## config.mk

```make
export PLATFORM = ihp-sg13g2
export DESIGN_NAME = xdma_grant_arbiter
export DESIGN_NICKNAME = d
export VERILOG_FILES = /design/src/rtl/xdma_pkg.sv /design/src/rtl/xdma_grant_arbiter_rr_select.sv /design/src/rtl/xdma_grant_arbiter.sv
export SDC_FILE = /design/constraint.sdc
export NUM_CORES = 1
export LEC_CHECK = 0
export BUFFER_PORTS_ARGS = -buffer_cell sg13g2_buf_2
export CAP_MARGIN = 20
export CORE_MARGIN = 25
export CORE_UTILIZATION = 55
export DETAILED_ROUTE_END_ITERATION = 7
export PLACE_DENSITY = 0.89
export SLEW_MARGIN = 20
export SYNTH_ARGS = -nofsm -noshare
export SYNTH_HDL_FRONTEND = slang
export SYNTH_SLANG_ARGS = --single-unit
export TNS_END_PERCENT = 50
```

## constraint.sdc

```tcl
create_clock -name clk_i -period 1.3 [get_ports clk_i]
set_input_delay 0.065 -clock clk_i [delete_from_list [all_inputs] [get_ports clk_i]]
set_output_delay 0.065 -clock clk_i [all_outputs]
set_load 0.01 [all_outputs]
```

## src/rtl/xdma_pkg.sv

```systemverilog
// Shared XDMA types and defaults.
// Grant payload and descriptor bundles plus arbiter defaults.
package xdma_pkg;

    typedef struct packed {
        logic [31:0] addr;
        logic [7:0]  id;
    } xdma_to_remote_grant_t;

    typedef struct packed {
        logic [15:0] len;
        logic [3:0]  tag;
    } xdma_req_desc_t;

    localparam int XdmaGrantArbDefaultReq = 4;
    localparam int XdmaGrantStallLimit    = 1024;

    typedef enum logic {
        ArbIdle,
        ArbHold
    } xdma_arb_state_e;

endpackage

```

## src/rtl/xdma_grant_arbiter_rr_select.sv

```systemverilog
// Round-robin find-first-set starting at a priority pointer.
// Purely combinational; wraps modulo NumReq.
module xdma_rr_select #(
    parameter int NumReq = 4,
    localparam int IdxW = $clog2(NumReq)
) (
    input  logic [NumReq-1:0] valid,
    input  logic [IdxW-1:0]   ptr,
    output logic [IdxW-1:0]   win,
    output logic              found
);

    int k;

    always_comb begin
        win   = '0;
        found = 1'b0;
        k     = 0;
        for (int i = 0; i < NumReq; i++) begin
            k = (int'(ptr) + i) % NumReq;
            if (!found && valid[k[IdxW-1:0]]) begin
                found = 1'b1;
                win   = k[IdxW-1:0];
            end
        end
    end

endmodule

```

## src/rtl/xdma_grant_arbiter.sv

```systemverilog
// Round-robin arbiter onto the shared to-remote grant channel.
// Registered output held until accepted; grant counter and stall watchdog.
module xdma_grant_arbiter
    import xdma_pkg::*;
#(
    parameter int  NumReq                 = XdmaGrantArbDefaultReq,
    parameter type xdma_to_remote_grant_t = logic,
    parameter type xdma_req_desc_t        = logic,
    parameter int  StallLimit             = XdmaGrantStallLimit,
    parameter int  CntWidth               = 16,
    localparam int IdxW                   = $clog2(NumReq)
) (
    input  logic                  clk_i,
    input  logic                  rst_i,
    input  logic [NumReq-1:0]     req_valid_i,
    output logic [NumReq-1:0]     req_ready_o,
    input  xdma_to_remote_grant_t req_grant_i [NumReq],
    input  xdma_req_desc_t        req_desc_i  [NumReq],
    output logic                  out_valid_o,
    input  logic                  out_ready_i,
    output xdma_to_remote_grant_t out_grant_o,
    output xdma_req_desc_t        out_desc_o,
    output logic [IdxW-1:0]       out_idx_o,
    output logic [CntWidth-1:0]   grant_cnt_o,
    output logic                  stall_o
);

    localparam int SW = $clog2(StallLimit + 1);

    xdma_arb_state_e state;
    logic [IdxW-1:0] ptr;
    logic [IdxW-1:0] win;
    logic            found;
    logic            sel_en;
    logic            hs;
    logic [SW-1:0]   stall_cnt;

    xdma_rr_select #(
        .NumReq (NumReq)
    ) u_sel (
        .valid (req_valid_i),
        .ptr   (ptr),
        .win   (win),
        .found (found)
    );

    assign hs     = (state == ArbHold) && out_ready_i;
    assign sel_en = (state == ArbIdle) || out_ready_i;

    always_comb begin
        req_ready_o = '0;
        if (!rst_i && sel_en && found) begin
            req_ready_o[win] = 1'b1;
        end
    end

    // Sticky until the counter is cleared by a handshake.
    assign stall_o = (stall_cnt == SW'(StallLimit));

    always_ff @(posedge clk_i) begin
        if (rst_i) begin
            state       <= ArbIdle;
            ptr         <= '0;
            out_valid_o <= 1'b0;
            out_grant_o <= '0;
            out_desc_o  <= '0;
            out_idx_o   <= '0;
            grant_cnt_o <= '0;
            stall_cnt   <= '0;
        end else begin
            if (hs) begin
                grant_cnt_o <= grant_cnt_o + CntWidth'(1);
            end
            if (sel_en) begin
                if (found) begin
                    state       <= ArbHold;
                    out_valid_o <= 1'b1;
                    out_grant_o <= req_grant_i[win];
                    out_desc_o  <= req_desc_i[win];
                    out_idx_o   <= win;
                    ptr         <= (win == IdxW'(NumReq - 1)) ? '0
                                   : win + IdxW'(1);
                end else begin
                    state       <= ArbIdle;
                    out_valid_o <= 1'b0;
                end
            end
            if (hs) begin
                stall_cnt <= '0;
            end else if (state == ArbHold && !stall_o) begin
                stall_cnt <= stall_cnt + SW'(1);
            end
        end
    end

endmodule

```

==> results.sh, run 1 <==
export IMPL_cp_end_kind="flip-flop"
export IMPL_grt_overflow=0
export IMPL_dpl_cell_count=276
export IMPL_wl_metal2_mm=3.61
export IMPL_synth_comb_area_leader="simple AND/OR/NAND/NOR gates"
export IMPL_drt_iter0_markers=108
export IMPL_drv_slew=0
export IMPL_io_buffer_count=40
export IMPL_clock_skew_ns=0.00422
export IMPL_n_antenna_cell=0
export IMPL_r2r_cells=6
export IMPL_drt_first_pass_iters=4
export IMPL_grt_pass1_wl_mm=9.54
export IMPL_initial_utilization=0.593
export IMPL_cp_required_ns=1.38
export IMPL_tightest_slew_ns=0.259
export IMPL_power_density_nw_per_um2=529
export IMPL_top_layer_used="Metal4"
export IMPL_fmax_mhz=772
export IMPL_ios=41
export IMPL_cap_violations=0
export IMPL_dp_slack_ns=0.0180
export IMPL_min_delay_path_depth=4
export IMPL_cts_clk_slew_worst_paths_ns=0.04
export IMPL_ctsHoldBuffers=0
export IMPL_drive_gt1_frac=0.215
export IMPL_fin_crit_sh=0.997
export IMPL_hp_class="in -> reg"
export IMPL_fp_row_count=19
export IMPL_p_leak_nw=100
export IMPL_track_usage=0.0555
export IMPL_yosysUniqueCellTypes=26
export IMPL_area_delta_synth_final_pct=30.8
export IMPL_setup_violations=0
export IMPL_tap_cells=0
export IMPL_syn_area_per_cell_um2=16.5
export IMPL_dr_wl_metal3_mm=2.65
export IMPL_synth_compound_area_frac=0.0584
export IMPL_fin_area_um2=4220
export IMPL_h_tree_depth=3
export IMPL_wl_mm=6.51
export IMPL_power_w=0.00223
export IMPL_worstSetupPathType="reg -> reg"
export IMPL_cts_buffer_depth=2
export IMPL_slew_headroom=0.897
export IMPL_clock_latency_ns=0.22
export IMPL_final_antenna_net_count=0
export IMPL_yosys_register_bits=34
export IMPL_die_h_um=127
export IMPL_ir_drop_v=0.00734
export IMPL_synth_top_area_share=0.516
export IMPL_wl_per_cell_um=21.6
export IMPL_fp_dieArea_um2=16000
export IMPL_vias_per_cell=5.25
export IMPL_syn_cell_area_um2=3230
export IMPL_fin_crit_ns=1.30
export IMPL_r2r_start="ptr[1]$_SDFFE_PP0P_"
export IMPL_synth_xor_area_frac=0.117
export IMPL_route_detailed_drc=0
export IMPL_synth_simple_area_share=0.230
export IMPL_fin_cells=302
export IMPL_routed_wl_metal4_um=242
export IMPL_start_kind="flip-flop"
export IMPL_drv_fanout=0
export IMPL_dr_total_vias=1587
export IMPL_finalWorstSetupSlack_ns=0.00400
export IMPL_hpwl_mm=4.89
export IMPL_cts_root_buf="buf_4"
export IMPL_min_from="out_ready_i"
export IMPL_grt_pass1_vias=1478
export IMPL_synth_cells=196
export IMPL_path_max_fanout=6
export IMPL_synth_main_ff_cell="dfrbpq_1"
export IMPL_synth_area_leader_cell="dfrbpq_1"
export IMPL_coreArea_um2=5450
export IMPL_layout_nets=313
export IMPL_dpl_instance_area_um2=3880
export IMPL_rsz0062_at_grt="true"
export IMPL_ys_seq_area_frac=0.516
export IMPL_ys_warn_count=1
export IMPL_critPathLaunch="ptr[1]$_SDFFE_PP0P_"
export IMPL_die_w_um=127
export IMPL_ys_top_cells_by_count="dfrbpq_1, nor2_1, inv_1"
export IMPL_synth_area_leaders="dfrbpq_1, nor2_1, xnor2_1"
export IMPL_status="finished, final reports clean"
export IMPL_numCtsBuffers=9
export IMPL_synth_mux_area_frac=0.0281
export IMPL_grt_max_degree=9
export IMPL_hold_violations=0
export IMPL_arrival_ns=1.38
export IMPL_antenna_found_initial=0
export IMPL_clock_sinks=34
export IMPL_cts_tree="done"
export IMPL_hold_ws_ns=0.118
export IMPL_place_gp_congestion=0.546
flip-flops by register name (all words and copies together) (netlist names):
register	cells
grant_cnt_o	16
stall_cnt	11
out_idx_o	2
ptr	2
out_desc_o	1
out_grant_o	1
state	1
layout make-up:
cell class	instances	area, um^2
Multi-Input combinational cell	134	1440
Inverter	21	116
Fill cell	234	1220
Clock buffer	9	131
Clock inverter	6	32.7
Sequential cell	34	1670
Timing Repair Buffer	64	590
Tie cell	34	247
worst paths after layout:
kind	slack (ns)	end
worst min register to register	0.32	out_idx_o[0]$_SDFFE_PP0P_
worst max-delay path	0.004	out_desc_o$_SDFFE_PP0P_
worst min-delay path	0.12	state$_SDFFE_PP0P_
worst max register to register	0.004	out_desc_o$_SDFFE_PP0P_
kinds of logic after synthesis:
kind of cell,after synthesis
other,1
buffers and inverters,27
xor gates and xnor gates,26
muxes,5
DFF,34
AOI/OAI and AO/OA,19
and+or+nand+nor,84
placed cells by master (no fill, tap or decap):
master and instances:
a21oi_1 9, a21oi_2 1, a221oi_1 3, and2_1 3
and3_1 1, and4_1 1, buf_1 19, buf_2 42
buf_4 9, buf_8 3, dfrbpq_1 31, dfrbpq_2 3
inv_1 26, inv_2 1, mux2_1 5, nand2_1 14
nand2b_1 2, nand3_1 6, nand4_1 7, nor2_1 34
nor2b_1 1, nor3_1 2, nor3_2 1, nor4_1 4
nor4_2 4, o21ai_1 6, or2_1 1, or3_1 2
or3_2 1, tiehi 34, xnor2_1 13, xor2_1 13
what timing repair did:
action / CTS / global route
pin swaps: 0 / 8
resized for setup: 3 / 11
setup endpoints to repair: 5 / 8
hold endpoints to repair: 0 / 0
setup buffers: 4 / 7
routing by layer:
metal   GRT usage  up-vias
Metal1          -      849
Metal2      0.148      684
Metal3     0.0821       54
Metal4          0        0
Metal5          0        -
power by group:
group          internal, W  switching (W)  total [W]
Sequential         0.00145      0.0000164    0.00147
Combinational     0.000120       0.000129   0.000249
Clock             0.000267       0.000248   0.000515
stage by stage:
step                setup TNS (ns)   util
floorplan                        0      -
global placement                 0  0.713
detailed placement               0  0.713
CTS                              0  0.751
global route                -0.320  0.775
finish                           0  0.775
critical path, stage by stage, from the launching register on:
cell	delay (ns)
dfrbpq_2	0.21
mux2_1	0.17
a221oi_1	0.17
buf_2	0.14
buf_1	0.12
mux2_1	0.19
a221oi_1	0.15
Power figures use the tool's default switching activity.
==> run 2, diff against run 1 <==
==> constraint.sdc (replaced) <==
create_clock -name clk_i -period 1.3 [get_ports clk_i]
set_input_delay 0.195 -clock clk_i [delete_from_list [all_inputs] [get_ports clk_i]]
set_output_delay 0.195 -clock clk_i [all_outputs]
set_load 0.01 [all_outputs]
==> run 2 against run 1 <==
The flow now finishes with violations (negative setup slack). Count of clock-buffer cells in the layout stayed put. Power is 1.5% lower. Global-route usage is 0.16 points higher. Via count is 3.2% lower. Sequential share of layout area is 0.53 points higher. Register-to-register slack worse by 0.02 ns. Worst setup slack worse by 0.066 ns. Clock power hardly changed. Flip-flop and latch count stayed put. Die area stayed put. Combinational power is 15% lower. Cell count is 1.7% lower. Critical endpoint is now req_ready_o[1]. Largest cell class unchanged.
==> results.sh, run 2 (same netlist as run 1, synthesis figures left out) <==
export IMPL_finalSetupTns_ns=-0.225
export IMPL_cp_required_ns=1.11
export IMPL_grt_overflow=0
export IMPL_dpl_instance_area_um2=3920
export IMPL_failed_checks="negative setup slack"
export IMPL_drv_slew=0
export IMPL_fmax_mhz=734
export IMPL_vias_per_cell=5.18
export IMPL_clock_latency_ns=0.22
export IMPL_fp_dieArea_um2=16000
export IMPL_cts_root_buf="buf_4"
export IMPL_cts_buffer_depth=2
export IMPL_wl_mm=6.30
export IMPL_worstSetupPathType="reg -> out"
export IMPL_die_w_um=127
export IMPL_drv_fanout=0
export IMPL_routed_wl_metal4_um=208
export IMPL_hold_ws_ns=0.241
export IMPL_start_kind="flip-flop"
export IMPL_slew_headroom=0.891
export IMPL_fin_util=0.765
export IMPL_top_regs="grant_cnt_o (16), stall_cnt (11)"
export IMPL_io_buffer_count=40
export IMPL_n_antenna_cell=0
export IMPL_numCtsBuffers=9
export IMPL_power_density_nw_per_um2=528
export IMPL_hpwl_mm=4.88
export IMPL_coreArea_um2=5450
export IMPL_cp_end_kind="output port"
export IMPL_grt_pass1_vias=1549
export IMPL_fin_area_um2=4170
export IMPL_drt_first_pass_iters=4
export IMPL_arrival_ns=1.17
export IMPL_initial_utilization=0.593
export IMPL_grt_pass1_wl_mm=9.87
export IMPL_largest_reg_flops=16
export IMPL_fin_crit_ns=1.36
export IMPL_setup_violations=5
export IMPL_cap_violations=0
export IMPL_p_leak_nw=105
export IMPL_largest_register="grant_cnt_o"
export IMPL_layout_common_cells="buf_2, nor2_1, tiehi, dfrbpq_1, inv_1"
export IMPL_wl_metal2_mm=3.51
export IMPL_status="complete, but fails checks"
export IMPL_fp_row_count=19
export IMPL_area_delta_synth_final_pct=29.0
export IMPL_track_usage=0.0571
export IMPL_place_gp_congestion=0.531
export IMPL_hold_violations=0
export IMPL_ir_drop_v=0.00487
export IMPL_tightest_slew_ns=0.273
export IMPL_fin_crit_sh=1.05
export IMPL_drt_iter0_markers=124
export IMPL_die_h_um=127
export IMPL_route_detailed_drc=0
export IMPL_layout_nets=308
export IMPL_finalWorstSetupSlack_ns=-0.0621
export IMPL_multiInputGateArea_um2=1450
export IMPL_antenna_found_initial=0
export IMPL_final_antenna_net_count=0
export IMPL_clock_sinks=34
export IMPL_path_max_fanout=6
export IMPL_cts_tree="done"
export IMPL_rsz0062_at_grt="true"
export IMPL_drive_gt1_frac=0.229
export IMPL_ios=41
export IMPL_dr_wl_metal3_mm=2.59
export IMPL_fillerInstances=225
export IMPL_hp_class="in -> reg"
export IMPL_clock_skew_ns=0.00352
export IMPL_tap_cells=0
export IMPL_h_tree_depth=3
export IMPL_layout_commonest_cell="buf_2"
export IMPL_cts_clk_slew_worst_paths_ns=0.04
export IMPL_wl_per_cell_um=21.2
export IMPL_dr_total_vias=1537
export IMPL_power_w=0.00220
export IMPL_seq_area_um2=1670
export IMPL_grt_max_degree=9
[run 2: path summary, 6_finish.rpt]
kind | end | start | cells past startpoint | slack [ns]
hold / removal | out_desc_o$_SDFFE_PP0P_ | req_desc_i[0] | 4 | 0.24
setup reg to reg | out_desc_o$_SDFFE_PP0P_ | ptr[1]$_SDFFE_PP0P_ | 7 | -0.02
setup / recovery | req_ready_o[1] | ptr[1]$_SDFFE_PP0P_ | 6 | -0.06
hold reg to reg | out_idx_o[0]$_SDFFE_PP0P_ | out_idx_o[0]$_SDFFE_PP0P_ | 2 | 0.31
[run 2: stage by stage]
step,instances,setup WS (ns)
2_1_floorplan,229,0.0932
3_3_place_gp,280,0.106
3_5_place_dp,280,0.00992
4_1_cts,297,-0.0163
5_1_grt,297,-0.164
6_report,297,-0.0621
[run 2: final cells by class]
cell class	count	area share
Clock buffer	9	0.0313
Clock inverter	6	0.00784
Inverter	21	0.0292
Multi-Input combinational cell	134	0.348
Sequential cell	34	0.401
Tie cell	34	0.0592
Timing Repair Buffer	59	0.124
[run 2: timing repair]
item | 4_1_cts | 5_1_grt
hold buffers | 0 | 0
gates resized for setup | 10 | 5
endpoints found under the setup margin | 4 | 10
setup buffers | 2 | 0
pin swaps | 2 | 4
[run 2: critical path, cell delays in order (launching register included)]
cell	delay [ns]
dfrbpq_2	0.21
mux2_1	0.16
a221oi_1	0.16
buf_2	0.14
inv_4	0.03
nor4_2	0.12
buf_2	0.12
[run 2: per-layer routing]
metal / track usage / vias to the layer above / part of all wire
Metal1: - / 834 / -
Metal2: 0.153 / 662 / 0.56
Metal3: 0.0828 / 41 / 0.41
Metal4: 0.000583 / 0 / 0.033
Metal5: 0 / - / 0
[run 2: power by group]
part | internal (W) | switching [W]
logic | 0.0000951 | 0.000117
clock network | 0.000267 | 0.000249
registers | 0.00145 | 0.0000188
total | 0.00181 | 0.000384
==> run 3, diff against run 2 <==
==> constraint.sdc (replaced) <==
create_clock -name clk_i -period 1.3 [get_ports clk_i]
set_input_delay 0.13 -clock clk_i [delete_from_list [all_inputs] [get_ports clk_i]]
set_output_delay 0.13 -clock clk_i [all_outputs]
set_load 0.01 [all_outputs]
==> run 3 against run 2 <==
Fmax increased by 4.3%. Worst hold slack got worse by 0.062 ns. Via count decreased by 0.20%. Cell count increased by 1.7%. The run still ends with negative setup slack unresolved. Routed wire length decreased by 1.4%. Critical path type unchanged. Die area unchanged. Power about the same. Sequential power about the same. Largest power group unchanged.
==> results.sh, run 3 (same netlist as run 1, synthesis figures left out) <==
export IMPL_r2r_cells=6
export IMPL_rsz0062_at_grt="true"
export IMPL_setup_violations=1
export IMPL_fin_util=0.769
export IMPL_io_buffer_count=40
export IMPL_drt_iter0_markers=90
export IMPL_worstSetupPathType="reg -> out"
export IMPL_largest_register="grant_cnt_o"
export IMPL_grt_max_degree=9
export IMPL_die_w_um=127
export IMPL_largest_reg_flops=16
export IMPL_fp_row_count=19
export IMPL_fin_crit_sh=1.00
export IMPL_numCtsBuffers=9
export IMPL_tightest_slew_ns=0.244
export IMPL_dpl_instance_area_um2=3910
export IMPL_grt_pass1_wl_mm=9.53
export IMPL_start_kind="flip-flop"
export IMPL_grt_overflow=0
export IMPL_path_max_fanout=4
export IMPL_coreArea_um2=5450
export IMPL_initial_utilization=0.593
export IMPL_drive_gt1_frac=0.219
export IMPL_tap_cells=0
export IMPL_drv_fanout=0
export IMPL_finalSetupTns_ns=-0.00587
export IMPL_p_leak_nw=102
export IMPL_fp_dieArea_um2=16000
export IMPL_arrival_ns=1.18
export IMPL_cts_clk_slew_worst_paths_ns=0.04
export IMPL_final_antenna_net_count=0
export IMPL_power_density_nw_per_um2=525
export IMPL_cts_buffer_depth=2
export IMPL_clock_latency_ns=0.21
export IMPL_fin_crit_ns=1.31
export IMPL_cts_tree="done"
export IMPL_min_delay_path_depth=4
export IMPL_die_h_um=127
export IMPL_layout_common_cells="buf_2, nor2_1, tiehi, dfrbpq_1, inv_1"
export IMPL_drt_first_pass_iters=4
export IMPL_hold_path_end="state$_SDFFE_PP0P_"
export IMPL_slew_headroom=0.902
export IMPL_dp_slack_ns=0.0283
export IMPL_top_regs="grant_cnt_o (16), stall_cnt (11)"
export IMPL_hold_violations=0
export IMPL_rr_endpoint="grant_cnt_o[14]$_SDFFE_PP0P_"
export IMPL_power_w=0.00220
export IMPL_n_antenna_cell=0
export IMPL_clock_sinks=34
export IMPL_clock_skew_ns=0.00523
export IMPL_cp_required_ns=1.17
export IMPL_reg2reg_slack_ns=0.05
export IMPL_h_tree_depth=3
export IMPL_place_gp_congestion=0.534
export IMPL_finalWorstSetupSlack_ns=-0.00587
export IMPL_layout_nets=313
export IMPL_grt_pass1_vias=1530
export IMPL_ios=41
export IMPL_antenna_found_initial=0
export IMPL_layout_commonest_cell="buf_2"
export IMPL_fmax_mhz=766
export IMPL_cp_end_kind="output port"
export IMPL_vias_per_cell=5.08
export IMPL_fin_area_um2=4190
export IMPL_wl_mm=6.22
export IMPL_route_detailed_drc=0
export IMPL_r2r_start="grant_cnt_o[1]$_SDFFE_PP0P_"
export IMPL_failed_checks="negative setup slack"
export IMPL_ctsHoldBuffers=0
export IMPL_cts_root_buf="buf_4"
export IMPL_wl_per_cell_um=20.6
export IMPL_hp_class="in -> reg"
export IMPL_cap_violations=0
export IMPL_hpwl_mm=4.80
export IMPL_track_usage=0.0547
export IMPL_drv_slew=0
export IMPL_status="complete, but fails checks"
export IMPL_ir_drop_v=0.00338
export IMPL_min_from="out_ready_i"
export IMPL_area_delta_synth_final_pct=29.8
export IMPL_dr_total_vias=1534
## run 3: cell types whose count changed in the layout (fill, tap and decap cells not counted), sizes merged
cell / previous run / this run
buf: 68 / 73
## run 3: metal layers
layer   part of all wire  wire [um]  global-route usage
Metal2              0.55       3390               0.142
Metal4             0.040        247             0.00175
Metal3              0.41       2570              0.0826
Metal5            0.0016         10                   0
## run 3: per-stage QoR
stage                     std cells  hold slack [ns]
after floorplan                 229            0.281
after global placement          277            0.299
after detailed placement        277            0.303
after CTS                       297            0.166
after global routing            302            0.164
final                           302            0.179
## run 3: power breakdown
group / internal (W) / switching [W]
registers: 0.00145 / 0.0000148
logic: 0.0000991 / 0.000118
clock network: 0.000267 / 0.000248
## run 3: worst max path at each step
| stage | slack, ns | cells past startpoint | startpoint | endpoint |
|---|---|---|---|---|
| 6_report | -0.006 | 7 | ptr[1]$_SDFFE_PP0P_ | req_ready_o[2] |
| 3_3_place_gp | 0.10 | 6 | ptr[1]$_SDFFE_PP0P_ | out_desc_o$_SDFFE_PP0P_ |
| 5_1_grt | -0.06 | 6 | ptr[1]$_SDFFE_PP0P_ | req_ready_o[1] |
| 3_5_place_dp | 0.03 | 6 | state$_SDFFE_PP0P_ | grant_cnt_o[14]$_SDFFE_PP0P_ |
| 2_1_floorplan | 0.09 | 5 | state$_SDFFE_PP0P_ | grant_cnt_o[15]$_SDFFE_PP0P_ |
| 4_1_cts | -0.03 | 7 | ptr[1]$_SDFFE_PP0P_ | req_ready_o[1] |
## run 3: critical path: stages, from the launching register on
cell	delay (ns)
dfrbpq_2	0.20
buf_1	0.08
a21oi_1	0.07
o21ai_1	0.08
a21oi_2	0.11
inv_1	0.09
nor4_1	0.19
buf_2	0.14
## run 3: area by class of cell
cell class | instances | area (um^2)
fillers | 239 | 1260
clock buffers | 9 | 131
multi-input cells | 134 | 1440
tie cells | 34 | 247
clock inverters | 6 | 32.7
repair buffers | 64 | 552
flip-flops and latches | 34 | 1670
inverters | 21 | 120
## run 3: timing repair
action	4_1_cts	5_1_grt
setup buffers	5	6
pin swaps	2	8
endpoints found under the setup margin	2	9
gates resized for setup	5	9
